## src/rtl/mem_access.sv

```systemverilog
// mem_access: memory-access pipeline stage.
//   Takes the EX/MA register outputs, runs a single load/store bus
//   transaction, aligns and extends load data, flags misaligned accesses
//   and bus faults, and registers the MA/WB stage. While a transaction is
//   in flight, stall_out holds EX/MA and the earlier stages.
//
// Ports
//   clk, rst               clock; synchronous active-high reset
//   clear                  squash the instruction currently in MA
//   valid_in .. uns_in     EX/MA payload (pc, rd, result/address, store data,
//                          upstream cause/tval, load/store op, size, unsigned)
//   stall_out              combinational stall to the front of the pipe
//   bus_req .. bus_wstrb   registered bus request, held until bus_ack
//   bus_ack/err/rdata      bus response
//   valid_out .. tval_out  MA/WB register
//
// Configuration
//   MA_BUS_TIMEOUT_EN      when defined, a watchdog aborts a request after
//                          TIMEOUT busy cycles without bus_ack and raises an
//                          access fault. Undefined: BUSY waits indefinitely.

module mem_access #(
    parameter int unsigned TIMEOUT = 256
) (
    input  logic        clk,
    input  logic        rst,
    input  logic        clear,
    input  logic        valid_in,
    input  logic [63:0] pc_in,
    input  logic [4:0]  rd_in,
    input  logic [63:0] result_in,
    input  logic [63:0] data2_in,
    input  logic [4:0]  cause_in,
    input  logic [63:0] tval_in,
    input  logic        ld_in,
    input  logic        st_in,
    input  logic [1:0]  size_in,
    input  logic        uns_in,
    output logic        stall_out,
    output logic        bus_req,
    output logic        bus_we,
    output logic [63:0] bus_addr,
    output logic [63:0] bus_wdata,
    output logic [7:0]  bus_wstrb,
    input  logic        bus_ack,
    input  logic        bus_err,
    input  logic [63:0] bus_rdata,
    output logic        valid_out,
    output logic [63:0] pc_out,
    output logic [4:0]  rd_out,
    output logic [63:0] result_out,
    output logic [4:0]  cause_out,
    output logic [63:0] tval_out
);

    localparam int unsigned XLEN    = 64;
    localparam int unsigned REG_W   = 5;
    localparam int unsigned CAUSE_W = 5;
    localparam int unsigned STRB_W  = 8;

    localparam logic [CAUSE_W-1:0] CAUSE_LD_MISALIGN = CAUSE_W'(4);
    localparam logic [CAUSE_W-1:0] CAUSE_LD_FAULT    = CAUSE_W'(5);
    localparam logic [CAUSE_W-1:0] CAUSE_ST_MISALIGN = CAUSE_W'(6);
    localparam logic [CAUSE_W-1:0] CAUSE_ST_FAULT    = CAUSE_W'(7);

    typedef enum logic {
        S_IDLE = 1'b0,
        S_BUSY = 1'b1
    } state_t;

    state_t state_q, state_d;

    // Instruction latched on BUSY entry
    logic [XLEN-1:0]  lat_pc_q,   lat_pc_d;
    logic [REG_W-1:0] lat_rd_q,   lat_rd_d;
    logic [XLEN-1:0]  lat_addr_q, lat_addr_d;
    logic             lat_ld_q,   lat_ld_d;
    logic [1:0]       lat_size_q, lat_size_d;
    logic             lat_uns_q,  lat_uns_d;
    logic             kill_q,     kill_d;

    // Next values of registered outputs
    logic              req_d, we_d;
    logic [XLEN-1:0]   addr_d, wdata_d;
    logic [STRB_W-1:0] wstrb_d;
    logic              vout_d;
    logic [XLEN-1:0]   pc_d, res_d, tval_d;
    logic [REG_W-1:0]  rd_d;
    logic [CAUSE_W-1:0] cause_d;

    logic              is_mem;
    logic              aligned;
    logic              accept;
    logic [STRB_W-1:0] size_mask;
    logic [XLEN-1:0]   rdata_sh;
    logic [XLEN-1:0]   load_ext;
    logic              timeout_hit;

    assign is_mem = ld_in | st_in;

    // Natural alignment check and byte-enable pattern for the incoming size
    always_comb begin
        aligned   = 1'b1;
        size_mask = STRB_W'(8'h01);
        case (size_in)
            2'd0: begin aligned = 1'b1;                      size_mask = STRB_W'(8'h01); end
            2'd1: begin aligned = ~result_in[0];             size_mask = STRB_W'(8'h03); end
            2'd2: begin aligned = (result_in[1:0] == 2'b00);  size_mask = STRB_W'(8'h0F); end
            default: begin aligned = (result_in[2:0] == 3'b000); size_mask = STRB_W'(8'hFF); end
        endcase
    end

    assign accept = valid_in && is_mem && (cause_in == '0) && aligned && !clear;

    // Bring the addressed lane down to bit 0, then extend from the access width
    assign rdata_sh = bus_rdata >> {lat_addr_q[2:0], 3'b000};

    always_comb begin
        load_ext = rdata_sh;
        case (lat_size_q)
            2'd0: load_ext = lat_uns_q ? {56'd0, rdata_sh[7:0]}
                                       : {{56{rdata_sh[7]}}, rdata_sh[7:0]};
            2'd1: load_ext = lat_uns_q ? {48'd0, rdata_sh[15:0]}
                                       : {{48{rdata_sh[15]}}, rdata_sh[15:0]};
            2'd2: load_ext = lat_uns_q ? {32'd0, rdata_sh[31:0]}
                                       : {{32{rdata_sh[31]}}, rdata_sh[31:0]};
            default: load_ext = rdata_sh;
        endcase
    end

`ifdef MA_BUS_TIMEOUT_EN
    localparam int unsigned CNT_W = (TIMEOUT > 1) ? $clog2(TIMEOUT) : 1;

    logic [CNT_W-1:0] tmo_cnt_q;

    // Busy-cycle watchdog; restarts from zero on every BUSY entry
    always_ff @(posedge clk) begin
        if (rst) begin
            tmo_cnt_q <= '0;
        end else if (state_q == S_IDLE) begin
            tmo_cnt_q <= '0;
        end else if (!bus_ack) begin
            tmo_cnt_q <= tmo_cnt_q + CNT_W'(1);
        end
    end

    // An ack arriving in the expiry cycle takes precedence
    assign timeout_hit = (state_q == S_BUSY) && !bus_ack &&
                         (tmo_cnt_q == CNT_W'(TIMEOUT - 1));
`else
    logic unused_timeout;
    assign unused_timeout = ^TIMEOUT;
    assign timeout_hit    = 1'b0;
`endif

    // State register
    always_ff @(posedge clk) begin
        if (rst) begin
            state_q <= S_IDLE;
        end else begin
            state_q <= state_d;
        end
    end

    // Next-state logic
    always_comb begin
        state_d = state_q;
        case (state_q)
            S_IDLE: if (accept) state_d = S_BUSY;
            S_BUSY: if (bus_ack || timeout_hit) state_d = S_IDLE;
            default: state_d = S_IDLE;
        endcase
    end

    // Output logic: stall plus next values for bus, latch and MA/WB registers
    always_comb begin
        stall_out  = 1'b0;
        req_d      = bus_req;
        we_d       = bus_we;
        addr_d     = bus_addr;
        wdata_d    = bus_wdata;
        wstrb_d    = bus_wstrb;
        lat_pc_d   = lat_pc_q;
        lat_rd_d   = lat_rd_q;
        lat_addr_d = lat_addr_q;
        lat_ld_d   = lat_ld_q;
        lat_size_d = lat_size_q;
        lat_uns_d  = lat_uns_q;
        kill_d     = kill_q;
        vout_d     = 1'b0;
        pc_d       = pc_out;
        rd_d       = rd_out;
        res_d      = result_out;
        cause_d    = cause_out;
        tval_d     = tval_out;

        case (state_q)
            S_IDLE: begin
                pc_d    = pc_in;
                rd_d    = rd_in;
                res_d   = result_in;
                cause_d = cause_in;
                tval_d  = tval_in;
                if (accept) begin
                    // Launch the request; MA/WB takes a bubble meanwhile
                    stall_out  = 1'b1;
                    req_d      = 1'b1;
                    we_d       = st_in;
                    addr_d     = {result_in[63:3], 3'b000};
                    wdata_d    = st_in ? (data2_in << {result_in[2:0], 3'b000}) : '0;
                    wstrb_d    = st_in ? (size_mask << result_in[2:0]) : '0;
                    lat_pc_d   = pc_in;
                    lat_rd_d   = rd_in;
                    lat_addr_d = result_in;
                    lat_ld_d   = ld_in;
                    lat_size_d = size_in;
                    lat_uns_d  = uns_in;
                    kill_d     = 1'b0;
                end else begin
                    // Single-cycle pass-through; upstream traps take priority
                    vout_d = valid_in && !clear;
                    if ((cause_in == '0) && is_mem && !aligned) begin
                        cause_d = ld_in ? CAUSE_LD_MISALIGN : CAUSE_ST_MISALIGN;
                        tval_d  = result_in;
                        res_d   = '0;
                    end
                end
            end

            S_BUSY: begin
                stall_out = 1'b1;
                // A squash cannot retract the access, only its writeback
                if (clear) kill_d = 1'b1;
                if (bus_ack || timeout_hit) begin
                    req_d   = 1'b0;
                    we_d    = 1'b0;
                    addr_d  = '0;
                    wdata_d = '0;
                    wstrb_d = '0;
                    vout_d  = !(kill_q || clear);
                    pc_d    = lat_pc_q;
                    rd_d    = lat_rd_q;
                    res_d   = lat_ld_q ? load_ext : '0;
                    cause_d = '0;
                    tval_d  = '0;
                    if ((bus_ack && bus_err) || !bus_ack) begin
                        cause_d = lat_ld_q ? CAUSE_LD_FAULT : CAUSE_ST_FAULT;
                        tval_d  = lat_addr_q;
                        res_d   = '0;
                    end
                end
            end

            default: begin
                stall_out = 1'b0;
            end
        endcase
    end

    // Bus, latch and MA/WB registers
    always_ff @(posedge clk) begin
        if (rst) begin
            bus_req    <= 1'b0;
            bus_we     <= 1'b0;
            bus_addr   <= '0;
            bus_wdata  <= '0;
            bus_wstrb  <= '0;
            lat_pc_q   <= '0;
            lat_rd_q   <= '0;
            lat_addr_q <= '0;
            lat_ld_q   <= 1'b0;
            lat_size_q <= '0;
            lat_uns_q  <= 1'b0;
            kill_q     <= 1'b0;
            valid_out  <= 1'b0;
            pc_out     <= '0;
            rd_out     <= '0;
            result_out <= '0;
            cause_out  <= '0;
            tval_out   <= '0;
        end else begin
            bus_req    <= req_d;
            bus_we     <= we_d;
            bus_addr   <= addr_d;
            bus_wdata  <= wdata_d;
            bus_wstrb  <= wstrb_d;
            lat_pc_q   <= lat_pc_d;
            lat_rd_q   <= lat_rd_d;
            lat_addr_q <= lat_addr_d;
            lat_ld_q   <= lat_ld_d;
            lat_size_q <= lat_size_d;
            lat_uns_q  <= lat_uns_d;
            kill_q     <= kill_d;
            valid_out  <= vout_d;
            pc_out     <= pc_d;
            rd_out     <= rd_d;
            result_out <= res_d;
            cause_out  <= cause_d;
            tval_out   <= tval_d;
        end
    end

endmodule
```

## config.mk

```make
export PLATFORM = asap7
export DESIGN_NAME = mem_access
export DESIGN_NICKNAME = d
export VERILOG_FILES = /design/src/rtl/mem_access.sv
export SDC_FILE = /design/constraint.sdc
export NUM_CORES = 1
export LEC_CHECK = 0
export ABC_AREA = 0
export BUFFER_PORTS_ARGS = -buffer_cell BUFx4_ASAP7_75t_R
export CORE_ASPECT_RATIO = 0.9
export CORE_MARGIN = 2.5
export CORE_UTILIZATION = 40
export CORNER = WC
export DETAILED_ROUTE_END_ITERATION = 8
export MAX_ROUTING_LAYER = M5
export SETUP_SLACK_MARGIN = 30.0
export SYNTH_ARGS = -nofsm -noshare
export SYNTH_HDL_FRONTEND = slang
export SYNTH_SLANG_ARGS = --single-unit
```

## constraint.sdc

```tcl
# times in ps, capacitances in fF
create_clock -name clk -period 540 [get_ports clk]
set_input_delay 54 -clock clk [delete_from_list [all_inputs] [get_ports clk]]
set_output_delay 54 -clock clk [all_outputs]
set_load 3 [all_outputs]
```

## Word level (Yosys, flattened, before mapping)

Index checks and enable logic that the tools add are counted.
W data, S select, Z words.

- Register bits after elaboration: 480
- Bits in latches: 0
- Bits in writable memories: 0
- Bits in read-only memories: 0
- Input port bits: 341
- Output and inout port bits: 342
- Logic and storage cells: 107
- Memories kept: 0

- $add $sub $neg: 0
- Multipliers: 0
- Div/mod/pow operators: 0
- Order comparisons: 0
- Equality and inequality tests: 7
- Shift operators: 3
- Muxes and demuxes: 53
- Bitwise gates (word level): 3
- Reductions and logical operators: 22

Operators with widths:

| operator | count |
|---|---|
| $mux W64 | 17 |
| $pmux W64 S2 | 5 |
| $pmux W64 S3 | 1 |
| $shl A64 B6 Y64 | 1 |
| $shr A64 B6 Y64 | 1 |
| $mux W8 | 3 |
| $pmux W8 S3 | 1 |
| $mux W5 | 4 |
| $pmux W5 S2 | 2 |
| $pmux W8 S2 | 1 |
| $pmux W1 S2 | 6 |
| $mux W1 | 9 |
| $logic_and A1 B1 Y1 | 8 |
| $shl A8 B3 Y8 | 1 |
| $logic_not A2 Y1 | 3 |
| $ne A2 B2 Y1 const B | 3 |
| $reduce_and A2 Y1 | 3 |
| $logic_not A5 Y1 | 1 |
| $eq A2 B1 Y1 const B | 2 |
| $eq A2 B2 Y1 const B | 2 |
| $logic_not A1 Y1 | 4 |
| $mux W2 | 2 |
| $logic_not A3 Y1 | 1 |
| $mux W3 | 1 |
| other kinds (4) | 6 |

## Logic depth before layout (Yosys ltp)

Gate-level depths: netlist (run 1).

- Depth after elaboration: 7
- Mapped depth: 10
- Gate-level depth less buffers: 6

## Worst setup path before layout (run 1)

Ideal clock, no wire load.

- Path kind: register -> register
- From: register lat_addr_q[1]
- To: register result_out[42]
- Setup time: 28.2 ps
- Arrival: 479.2 ps
- Required time: 511.8 ps
- Setup slack: 32.6 ps
- Cell stages (with the launch flop): 9
- Buffers on the path: 2
- Period minus slack after synthesis: 507.4 ps
- Path through: DFFHQNx1 INVx2 AND3x1 AO221x1 AO32x1 BUFx3 BUFx6f OA31x2 OA21x2

- Longest elaborated chain between the ends: 7
- Elaborated cells on any way between the ends: 9
- Classes of those cells: shift (1); mux (8)

RTL lines:

| what | RTL line | text |
|---|---|---|
| from (decl) | 76 | `logic [XLEN-1:0] lat_addr_q, lat_addr_d;` |
| from (signal assigned) | 289 | `lat_addr_q <= lat_addr_d;` |
| $shr A64 B6 Y64 * | 116 | `assign rdata_sh = bus_rdata >> {lat_addr_q[2:0], 3'b000};` |
| $mux W64 (on tied branches) | 125, 121, 123 |  |
| $pmux W64 S3 * | 120 | `case (lat_size_q)` |
| $mux W64 * | 243 | `res_d = lat_ld_q ? load_ext : '0;` |
| $mux W64 * | 246 | `if ((bus_ack && bus_err) \|\| !bus_ack) begin` |
| $mux W64 * | 234 | `if (bus_ack \|\| timeout_hit) begin` |
| $pmux W64 S2 * | 197 | `case (state_q)` |
| to (signal assigned) | 297 | `result_out <= res_d;` |
| to (decl) | 51 | `output logic [63:0] result_out,` |

Every way passes the cells marked *; elsewhere a longest branch is shown, timed or not. The select of a mux whose other input is x is not followed.
A chain may end at the register's enable or synchronous reset.

## Final worst setup path (run 1)

- From: register lat_addr_q[0]
- To: register result_out[18]

The elaborated chain is that of the path after synthesis.

==> results.txt, run 1 <==
Crit path kind: reg2reg
Final Skew: 16.30 ps
Switch share: 24.92%
Pre-antenna DRT Iters: 5
DR vias: 33680
P per Cell Area: 3921 mW/mm²
Synth warn: 1
Root buffer cell: BUFx8
Inst Count DP: 3871
CP Launch Point: lat_addr_q[0]
Overall die height: 34.76 µm
Share of total power in combinational logic: 18.2%
Synth top area share: 35.33%
Area occupied by multi-input gates: 193.3 µm²
CP Launch Type: flop
Fin Setup TNS: 0 ps
Most frequent cells in the layout: BUFx4 (679), DFFHQNx1 (473), INVx1 (459)
CTS tree: built
Clk buf depth: 3
Hold Violations, Final: 0
Post-route clock period utilization: 93.64%
Most common cell after layout, fill and taps aside: BUFx4
H-tree depth: 1
Worst R2R End: result_out[18]
Row cnt: 109
Mapped Cells: 3297
Port bufs: 679
Internal power: 0.001425 W
Ys flop type: DFFHQNx1
Storage cell area: 139.2 µm²
Worst setup EP type: flop
Leak: 6950 nW
Final core utilization: 50.10%
Clk pwr share: 37.4%
Max_cap viols: 0
CP endpoint: result_out[18]
WL/cell: 3.267 µm
Synth area leaders: DFFHQNx1 (35%), OA211x2 (10%), NAND2x1 (7.4%)
CP Data Arrival Time: 648 ps
Hpwl dp: 10170 µm
WL M2: 5174 µm
Final #Nets: 4353
CTS buffer count: 30
CTS clk-pin slew, worst paths: 24 ps
Antenna viol nets, final: 0
M3 WL: 6104 µm
DRC: 0
Total track usage: 15.73%
Post-synth ARST share: 0%
R2R depth: 8
Avg Vias per Cell: 7.816
Area leader, netlist: DFFHQNx1
Worst vdd ir: 2.533 mV
Worst hold path class: in2reg
#FFs+latches synth: 477
Die area: 0.001324 mm²
Fraction of layout cells with a size suffix above 1: 50.30%
Vias in the first global route: 29150
Final Max Tran Viols: 0
Antenna Diode Count: 0
Worst rel slew slack: 23.47%
Register area share after synthesis: 35.33%
Initial Utilization: 40.55%
CP Max Fanout: 6
Post-Layout Cell Count: 4309
Post-route minimum period: 505.6 ps
Layout fillers: 5198
# clock sinks: 477
R2R Path Start: lat_addr_q[0]
Actual slew at the worst max-slew pin: 244.9 ps
Net switching power: 0.0004754 W
Synth-to-Final Area Change: 23.55%
Total grt overflow: 0
Die width: 38.07 µm
Largest net degree at the start of global routing: 93
Gp weighted congestion: 0.6654
Seq pwr share: 44.4%
Synthesized area: 393.7 µm²
R2r setup slk: 34 ps
Skew-Pair Late Insertion Delay: 151 ps
CP Data Required Time: 682 ps
Final Setup Violations: 0
Syn_area_per_cell: 0.1194 µm²
Core ar.: 971.0 µm²
Distinct cells, synth: 42
First-pass GRT wire length: 19410 µm
M4 wire len: 1849 µm
Num ports: 683
FMAX: 1978 MHz
Status: complete, no violations
Initial DRC Count: 749
Routed Wire Length: 14080 µm
Unrepaired setup endpoints after global routing: true
[worst min path at each step]
stage,from,to,depth (start not counted)
after floorplan,result_in[45],bus_addr[45],1
after global placement,tval_out[0],tval_out[0],1
after detailed placement,tval_out[0],tval_out[0],1
after CTS,size_in[0],lat_size_q[0],3
after global routing,result_in[34],bus_addr[34],4
final,result_in[50],lat_addr_q[50],3
[power groups by stage]
stage | Combinational, W | Sequential [W] | Clock, W
finish | 0.000347 | 0.000847 | 0.000713
detailed placement | 0.000311 | 0.000874 | 0
global route | 0.000361 | 0.000847 | 0.000745
CTS | 0.000347 | 0.000847 | 0.000720
global placement | 0.000311 | 0.000874 | 0
floorplan | 0.000191 | 0.000873 | 0
[synth_stat cells, drive strengths merged, types with 16 or more instances]
cell	count
OAI21	44
INV	468
OA21	161
OR3	96
AND3	99
NOR2	21
AO21	267
AND2	144
NAND2	331
AO221	88
OA211	354
AOI21	16
DFFHQN	477
AO22	103
AO32	23
OA31	28
BUF	514
[worst max-delay path, cell delays in order, from the launching register on]
cell and delay [ps]:
DFFHQNx3 134, BUFx6f 43, AND2x2 30, AO21x1 37, AO32x1 54, OA21x2 54, BUFx6f 37, OR4x1 54
OA211x2 54
[sequential cells by signal (all words and copies together), names as in the netlist, 2 cells and up]
name and count:
lat_rd_q 5, lat_size_q 2, lat_pc_q 64, tval_out 64, cause_out 5, bus_wdata 64
pc_out 64, result_out 64, rd_out 5, bus_addr 61, lat_addr_q 64, bus_wstrb 8
[area by class of cell]
cell class | count | area share [%]
Multi-Input combinational cell | 1837 | 39.74
Sequential cell | 477 | 28.61
Timing Repair Buffer | 1195 | 22.90
Inverter | 468 | 4.253
Clock buffer | 52 | 2.697
Tap cell | 273 | 1.636
Clock inverter | 4 | 0.1259
Tie cell | 3 | 0.02697
[timing repair]
item | 4_1_cts | 5_1_grt
pin swaps | 1 | 3
setup endpoints to repair | 26 | 31
setup buffers | 2 | 9
gates cloned | 0 | 1
hold buffers | 365 | 5
gates resized for setup | 4 | 12
endpoints found under the hold margin | 368 | 5
[stage by stage]
stage / hold WS, ps / power, W / worst slack, ps / cell area (µm²)
after global placement: 86.76 / 0.001185 / 4.274 / 444.1
after floorplan: 64.72 / 0.001065 / 32.60 / 393.8
after detailed placement: 88.67 / 0.001185 / 3.458 / 444.1
after global routing: 0.5267 / 0.001953 / 26.32 / 486.5
after CTS: 0.1814 / 0.001915 / 30.55 / 485.0
final: 9.087 / 0.001907 / 34.35 / 486.5
[kinds of logic after synthesis]
logic type | count (synthesis) | share of synthesized area (%)
compound gates | 1115 | 32.85
buf+inv | 982 | 15.56
flops | 477 | 35.33
other cells | 1 | 0.01111
simple gates | 722 | 16.25
[per-layer routing]
layer	vias up	GRT usage [%]	part of all wire [%]
M4	506	6.202	13
M1	12460	-	-
M2	18470	26.48	37
M5	0	4.199	6.7
M3	2244	22.53	43
M7	-	-	0
M6	0	-	0
(Power assumes the default switching activity.)
==> inputs of run 2 (changes only) <==
Settings changed: ABC_AREA 0 to default, CORE_ASPECT_RATIO 0.9 to 1.4.
Clock period 540 ps to 480 ps, I/O delays scaled along.
==> results.txt, run 2 (synthesized netlist as in run 1, its figures left out) <==
Status: finished, violations left (was complete, no violations)
Failing checks: setup timing
Max_cap viols: 0 (unchanged)
Die width: 31.52 µm (was 38.07 µm)
# clock sinks: 477 (unchanged)
Gp weighted congestion: 0.6573 (was 0.6654)
Post-route minimum period: 502.8 ps (was 505.6 ps)
CTS tree: built (unchanged)
DRC: 0 (unchanged)
CTS clk-pin slew, worst paths: 27 ps (was 24 ps)
Core ar.: 971.6 µm² (was 971.0 µm²)
CP Max Fanout: 6 (unchanged)
Most frequent cells in the layout: BUFx4 (676), BUFx2 (486), DFFHQNx1 (473) (was BUFx4 (679), DFFHQNx1 (473), INVx1 (459))
Port bufs: 679 (unchanged)
CP endpoint: result_out[18] (unchanged)
Initial DRC Count: 833 (was 749)
Most common cell after layout, fill and taps aside: BUFx4 (unchanged)
CP Launch Point: lat_addr_q[0] (unchanged)
H-tree depth: 1 (unchanged)
Post-route setup slack: -22.84 ps (was 34.35 ps)
Delay-heaviest family, CP: compound AO/OA/AOI/OAI gates (unchanged)
R2r setup slk: -23 ps (was 34 ps)
Worst path depth: 8 (unchanged)
WL/cell: 3.223 µm (was 3.267 µm)
Overall die height: 42.12 µm (was 34.76 µm)
Pre-antenna DRT Iters: 4 (was 5)
Inst Count DP: 3992 (was 3871)
Largest net degree at the start of global routing: 105 (was 93)
Unrepaired setup endpoints after global routing: true (unchanged)
Crit path kind: reg2reg (unchanged)
CP Launch Type: flop (unchanged)
FMAX: 1989 MHz (was 1978 MHz)
First-pass GRT wire length: 19750 µm (was 19410 µm)
CTS buffer count: 27 (was 30)
Synth-to-Final Area Change: 28.02% (was 23.55%)
Leak: 7366 nW (was 6950 nW)
Fraction of layout cells with a size suffix above 1: 54.07% (was 50.30%)
Post-Layout Cell Count: 4456 (was 4309)
Final Setup Violations: 56 (was 0)
Antenna viol nets, final: 0 (unchanged)
Worst rel slew slack: 13.03% (was 23.47%)
CP Data Required Time: 612 ps (was 682 ps)
Final Skew: 16.20 ps (was 16.30 ps)
Row cnt: 136 (was 109)
Pwr Total: 0.002077 W (was 0.001907 W)
Worst R2R End: result_out[18] (unchanged)
Num ports: 683 (unchanged)
Worst setup EP type: flop (unchanged)
Post-route clock period utilization: 104.8% (was 93.64%)
R2R depth: 8 (unchanged)
Crit-path slowest cell: DFFHQNx3 (unchanged)
Avg Vias per Cell: 7.631 (was 7.816)
R2R Path Start: lat_addr_q[0] (unchanged)
Root buffer cell: BUFx8 (unchanged)
P per Cell Area: 4120 mW/mm² (was 3921 mW/mm²)
Total track usage: 15.82% (was 15.73%)
Total grt overflow: 0 (unchanged)
CP peak stage delay: 111 ps (was 134 ps)
Worst hold path class: in2reg (unchanged)
Worst vdd ir: 3.294 mV (was 2.533 mV)
Routed Wire Length: 14360 µm (was 14080 µm)
CP Data Arrival Time: 635 ps (was 648 ps)
CP cell instances: BUFx6f, AND2x4, AO21x1, AO32x1, OA21x2, BUFx3, OR4x1, OA211x2 (was BUFx6f, AND2x2, AO21x1, AO32x1, OA21x2, BUFx6f, OR4x1, OA211x2)
Actual slew at the worst max-slew pin: 278.3 ps (was 244.9 ps)
Initial Utilization: 40.52% (was 40.55%)
Hold Violations, Final: 0 (unchanged)
Clk buf depth: 3 (unchanged)
Final Max Tran Viols: 0 (unchanged)
Final #Nets: 4437 (was 4353)
Final core utilization: 51.88% (was 50.10%)
DR vias: 34000 (was 33680)
WP buf/inv: 2 (unchanged)
Skew-Pair Late Insertion Delay: 148 ps (was 151 ps)
Hpwl dp: 10530 µm (was 10170 µm)
Antenna Diode Count: 0 (unchanged)
Die area: 0.001327 mm² (was 0.001324 mm²)
Vias in the first global route: 29290 (was 29150)
==> run 2: cell type report <==
class,count,area [µm²]
clock buffers,41,10.75
clock inverters,7,1.327
repair buffers,1280,121.3
flip-flops and latches,477,139.2
inverters,468,20.67
tie cells,3,0.1312
multi-input cells,1839,200.8
fillers,5132,467.5
well taps,341,9.944
==> run 2: worst min-delay path by stage <==
stage / from / to / slack (ps) / cells after the start
after floorplan: result_in[45] / bus_addr[45] / 59 / 1
after global placement: tval_out[0] / tval_out[0] / 87 / 1
after detailed placement: tval_out[0] / tval_out[0] / 85 / 1
after CTS: result_in[61] / bus_addr[61] / 0.1 / 4
after global routing: result_in[63] / bus_addr[63] / -0.3 / 4
final: result_in[61] / bus_addr[61] / 9 / 4
==> run 2: metrics by stage <==
| stage | TNS (ps) | hold slack (ps) | setup slack [ps] | area, µm² |
|---|---|---|---|---|
| after floorplan | -12.51 | 58.72 | -3.768 | 402.9 |
| after global placement | -13236 | 86.78 | -55.57 | 457.4 |
| after detailed placement | -13384 | 85.33 | -55.68 | 457.4 |
| after CTS | -584.4 | 0.1047 | -18.75 | 499.0 |
| after global routing | -1156 | -0.2765 | -28.54 | 504.1 |
| final | -839.6 | 9.159 | -22.84 | 504.1 |
==> run 2: what timing repair did <==
item,4_1_cts,5_1_grt
hold buffers,373,2
gates resized for setup,31,56
gates cloned,5,7
setup buffers,8,21
pin swaps,9,22
setup endpoints to repair,96,179
hold endpoints to repair,356,2
==> run 2: report_power, final <==
part | switching [W] | internal, W
clock | 0.000343 | 0.000376
sequential | 0.00000698 | 0.000944
combinational | 0.000183 | 0.000217
total | 0.000532 | 0.00154
==> run 2: worst reg2reg max path: stages, from the launching register on <==
cell	delay (ps)
DFFHQNx3	111
BUFx6f	41
AND2x4	29
AO21x1	40
AO32x1	57
OA21x2	62
BUFx3	40
OR4x1	54
OA211x2	54
==> run 2: metal layers <==
metal | wire, µm | up-vias | GRT usage [%]
M1 | - | 12620 | -
M2 | 5382 | 18610 | 27.61
M3 | 5997 | 2439 | 21.70
M4 | 2484 | 331 | 8.167
M5 | 496 | 0 | 2.405
M6 | 0 | 0 | -
M7 | 0 | - | -
==> inputs of run 3 (changes only) <==
Settings changed: ABC_AREA from default to 1.
==> results.txt, run 3 <==
Status: complete, no violations (was finished, violations left)
Register area share after synthesis: 35.15% (was 35.33%)
Die width: 31.58 µm (was 31.52 µm)
H-tree depth: 1 (unchanged)
Row cnt: 137 (was 136)
Largest net degree at the start of global routing: 77 (was 105)
Post-route minimum period: 469.1 ps (was 502.8 ps)
Most frequent cells in the layout: BUFx4 (679), AO21x1 (561), BUFx2 (477) (was BUFx4 (676), BUFx2 (486), DFFHQNx1 (473))
CP cell instances: BUFx12f, NAND2x2, AOI21x1, OAI21x1, AOI21x1, NOR2x2, NAND2x2, BUFx6f, OAI21x1, AOI21x1 (was BUFx6f, AND2x4, AO21x1, AO32x1, OA21x2, BUFx3, OR4x1, OA211x2)
Most common cell after layout, fill and taps aside: BUFx4 (unchanged)
CTS buffer count: 27 (unchanged)
Synth top area share: 35.15% (was 35.33%)
Cell mode on critical path: AOI21x1
Hold Violations, Final: 0 (unchanged)
Seq pwr share: 44.4% (was 45.9%)
FMAX: 2132 MHz (was 1989 MHz)
CTS tree: built (unchanged)
Core ar.: 980.8 µm² (was 971.6 µm²)
Worst vdd ir: 3.189 mV (was 3.294 mV)
Skew-Pair Late Insertion Delay: 151 ps (was 148 ps)
CP Launch Point: lat_addr_q[0] (unchanged)
Synthesized area: 395.7 µm² (was 393.7 µm²)
Final Max Tran Viols: 0 (unchanged)
CP endpoint: result_out[47] (was result_out[18])
Final Setup Violations: 0 (was 56)
Avg Vias per Cell: 7.127 (was 7.631)
Crit-path slowest cell: DFFHQNx3 (unchanged)
DRC: 0 (unchanged)
Port bufs: 679 (unchanged)
Worst rel slew slack: 28.81% (was 13.03%)
Clk buf depth: 3 (unchanged)
R2r setup slk: 11 ps (was -23 ps)
Worst setup EP type: flop (unchanged)
Net switching power: 0.0005514 W (was 0.0005324 W)
Final #Nets: 4739 (was 4437)
Final Skew: 18.23 ps (was 16.20 ps)
R2R Path Start: lat_addr_q[0] (unchanged)
Mapped Cells: 3361 (was 3297)
Area leader, netlist: DFFHQNx1 (unchanged)
Clk pwr share: 36.5% (was 34.6%)
Internal power: 0.001592 W (was 0.001537 W)
CP Data Required Time: 612 ps (about the same)
Gp weighted congestion: 0.6507 (was 0.6573)
WL/cell: 2.954 µm (was 3.223 µm)
Ys flop type: DFFHQNx1 (unchanged)
Die area: 0.001333 mm² (was 0.001327 mm²)
Antenna viol nets, final: 0 (unchanged)
Share of total power in combinational logic: 19.0% (was 19.5%)
Initial DRC Count: 594 (was 833)
Synth top cells by count: AO21x1 (563), DFFHQNx1 (477), INVx1 (473) (was DFFHQNx1 (477), INVx1 (465), BUFx2 (364))
Antenna Diode Count: 0 (unchanged)
DR vias: 33940 (was 34000)
Routed Wire Length: 14070 µm (was 14360 µm)
First-pass GRT wire length: 19890 µm (was 19750 µm)
Actual slew at the worst max-slew pin: 227.8 ps (was 278.3 ps)
DP Area: 475.2 µm² (was 457.4 µm²)
Fraction of layout cells with a size suffix above 1: 40.39% (was 54.07%)
Worst R2R End: result_out[47] (was result_out[18])
R2R depth: 10 (was 8)
Crit path kind: reg2reg (unchanged)
CP Max Fanout: 20 (was 6)
Total track usage: 15.68% (was 15.82%)
CTS clk-pin slew, worst paths: 26 ps (was 27 ps)
Unrepaired setup endpoints after global routing: true (unchanged)
# clock sinks: 477 (unchanged)
Synth-to-Final Area Change: 31.46% (was 28.02%)
Switch share: 25.63% (about the same)
Num ports: 683 (unchanged)
Hpwl dp: 10740 µm (was 10530 µm)
Setup Slack @ Placement: -4.528 ps (was -55.68 ps)
Count leader, synth: AO21x1 (was DFFHQNx1)
Finished Cell Area: 520.1 µm² (was 504.1 µm²)
Post-route setup slack: 10.89 ps (was -22.84 ps)
Max_cap viols: 0 (unchanged)
CP peak stage delay: 128 ps (was 111 ps)
Distinct cells, synth: 34 (was 42)
Vias in the first global route: 30600 (was 29290)
P per Cell Area: 4136 mW/mm² (was 4120 mW/mm²)
Synth warn: 1 (unchanged)
Initial Utilization: 40.34% (was 40.52%)
#FFs+latches synth: 477 (unchanged)
Post-synth ARST share: 0% (unchanged)
CP Launch Type: flop (unchanged)
Total grt overflow: 0 (unchanged)
Synth area leaders: DFFHQNx1 (35%), AO21x1 (12%), AOI21x1 (9.6%) (was DFFHQNx1 (35%), OA211x2 (10%), NAND2x1 (7.4%))
Root buffer cell: BUFx8 (unchanged)
Post-route clock period utilization: 97.73% (was 104.8%)
Overall die height: 42.21 µm (was 42.12 µm)
Worst hold path class: in2reg (unchanged)
Leak: 7411 nW (was 7366 nW)
Pre-antenna DRT Iters: 4 (unchanged)
Smallest hold slack: 9.241 ps (was 9.159 ps)
Syn_area_per_cell: 0.1177 µm² (was 0.1194 µm²)
CP Data Arrival Time: 601 ps (was 635 ps)
run 3: changes by cell type in the layout (fill, tap and decap cells not counted), moves of 83 or more:
cell / change
AND2x2: +124
AO21x1: +296
AOI21x1: +308
NAND2x2: -104
NOR2x1: +83
OA211x2: -337
OAI21x1: +239
run 3: how the worst min path moves through the flow:
stage / startpoint / end / cells after the start
after floorplan: result_in[3] / tval_out[3] / 2
after global placement: lat_addr_q[55] / lat_addr_q[55] / 1
after detailed placement: lat_addr_q[55] / lat_addr_q[55] / 1
after CTS: result_in[34] / tval_out[34] / 5
after global routing: bus_rdata[59] / result_out[59] / 5
final: bus_rdata[13] / result_out[13] / 6
run 3: worst max-delay path: cells and delay by family, from the launching register on:
kind / cells / cell delay (ps)
flip-flops: 1 / 128
AND/OR/NAND/NOR: 3 / 83
buffers and inverters: 2 / 91
AO/OA/AOI/OAI: 5 / 144
run 3: layout make-up:
cell class | count | area, µm²
Multi-Input combinational cell | 2120 | 213.8
Tie cell | 3 | 0.1312
Clock inverter | 7 | 1.327
Sequential cell | 477 | 139.2
Clock buffer | 43 | 12.28
Timing Repair Buffer | 1290 | 121.9
Tap cell | 343 | 10.00
Fill cell | 5394 | 460.6
Inverter | 479 | 21.48
run 3: what timing repair did:
item                                   4_1_cts  5_1_grt
setup buffers                                3        3
pin swaps                                    1        1
gates cloned                                 0        2
endpoints found under the hold margin      396        5
hold buffers                               389        5
setup endpoints to repair                   65      243
gates resized for setup                     16       35
run 3: power by group through the flow:
stage	clock (W)	combinational, W	sequential [W]
floorplan	0	0.000212	0.000985
global placement	0	0.000364	0.000987
detailed placement	0	0.000364	0.000987
CTS	0.000793	0.000409	0.000956
global route	0.000822	0.000428	0.000956
finish	0.000786	0.000410	0.000956
run 3: cell families (layout without fill, tap and decap cells):
| kind of cell | count (synthesis) | count (layout) | synth area share [%] |
|---|---|---|---|
| flops | 477 | 477 | 35.15 |
| simple gates | 759 | 759 | 18.02 |
| compound gates | 1361 | 1361 | 35.94 |
| other cells | 1 | 3 | 0.01106 |
| buf+inv | 763 | 1819 | 10.88 |
run 3: routing by layer:
metal / global-route usage [%] / routed length, µm / up-vias
M1: - / - / 13070
M2: 28.39 / 5553 / 18490
M3: 22.25 / 6118 / 2113
M4: 6.342 / 2021 / 269
M5: 2.070 / 374 / 0
M6: - / 0 / 0
M7: - / 0 / -
run 3: stage by stage:
step / util, % / TNS [ps] / instances / power, W
2_1_floorplan: - / -595.0 / 3363 / 0.001197
3_3_place_gp: 48.45 / -20.08 / 4310 / 0.001351
3_5_place_dp: 48.45 / -42.84 / 4310 / 0.001351
4_1_cts: 52.81 / 0 / 4752 / 0.002158
5_1_grt: 53.03 / 0 / 4762 / 0.002206
6_report: 53.03 / 0 / 4762 / 0.002151
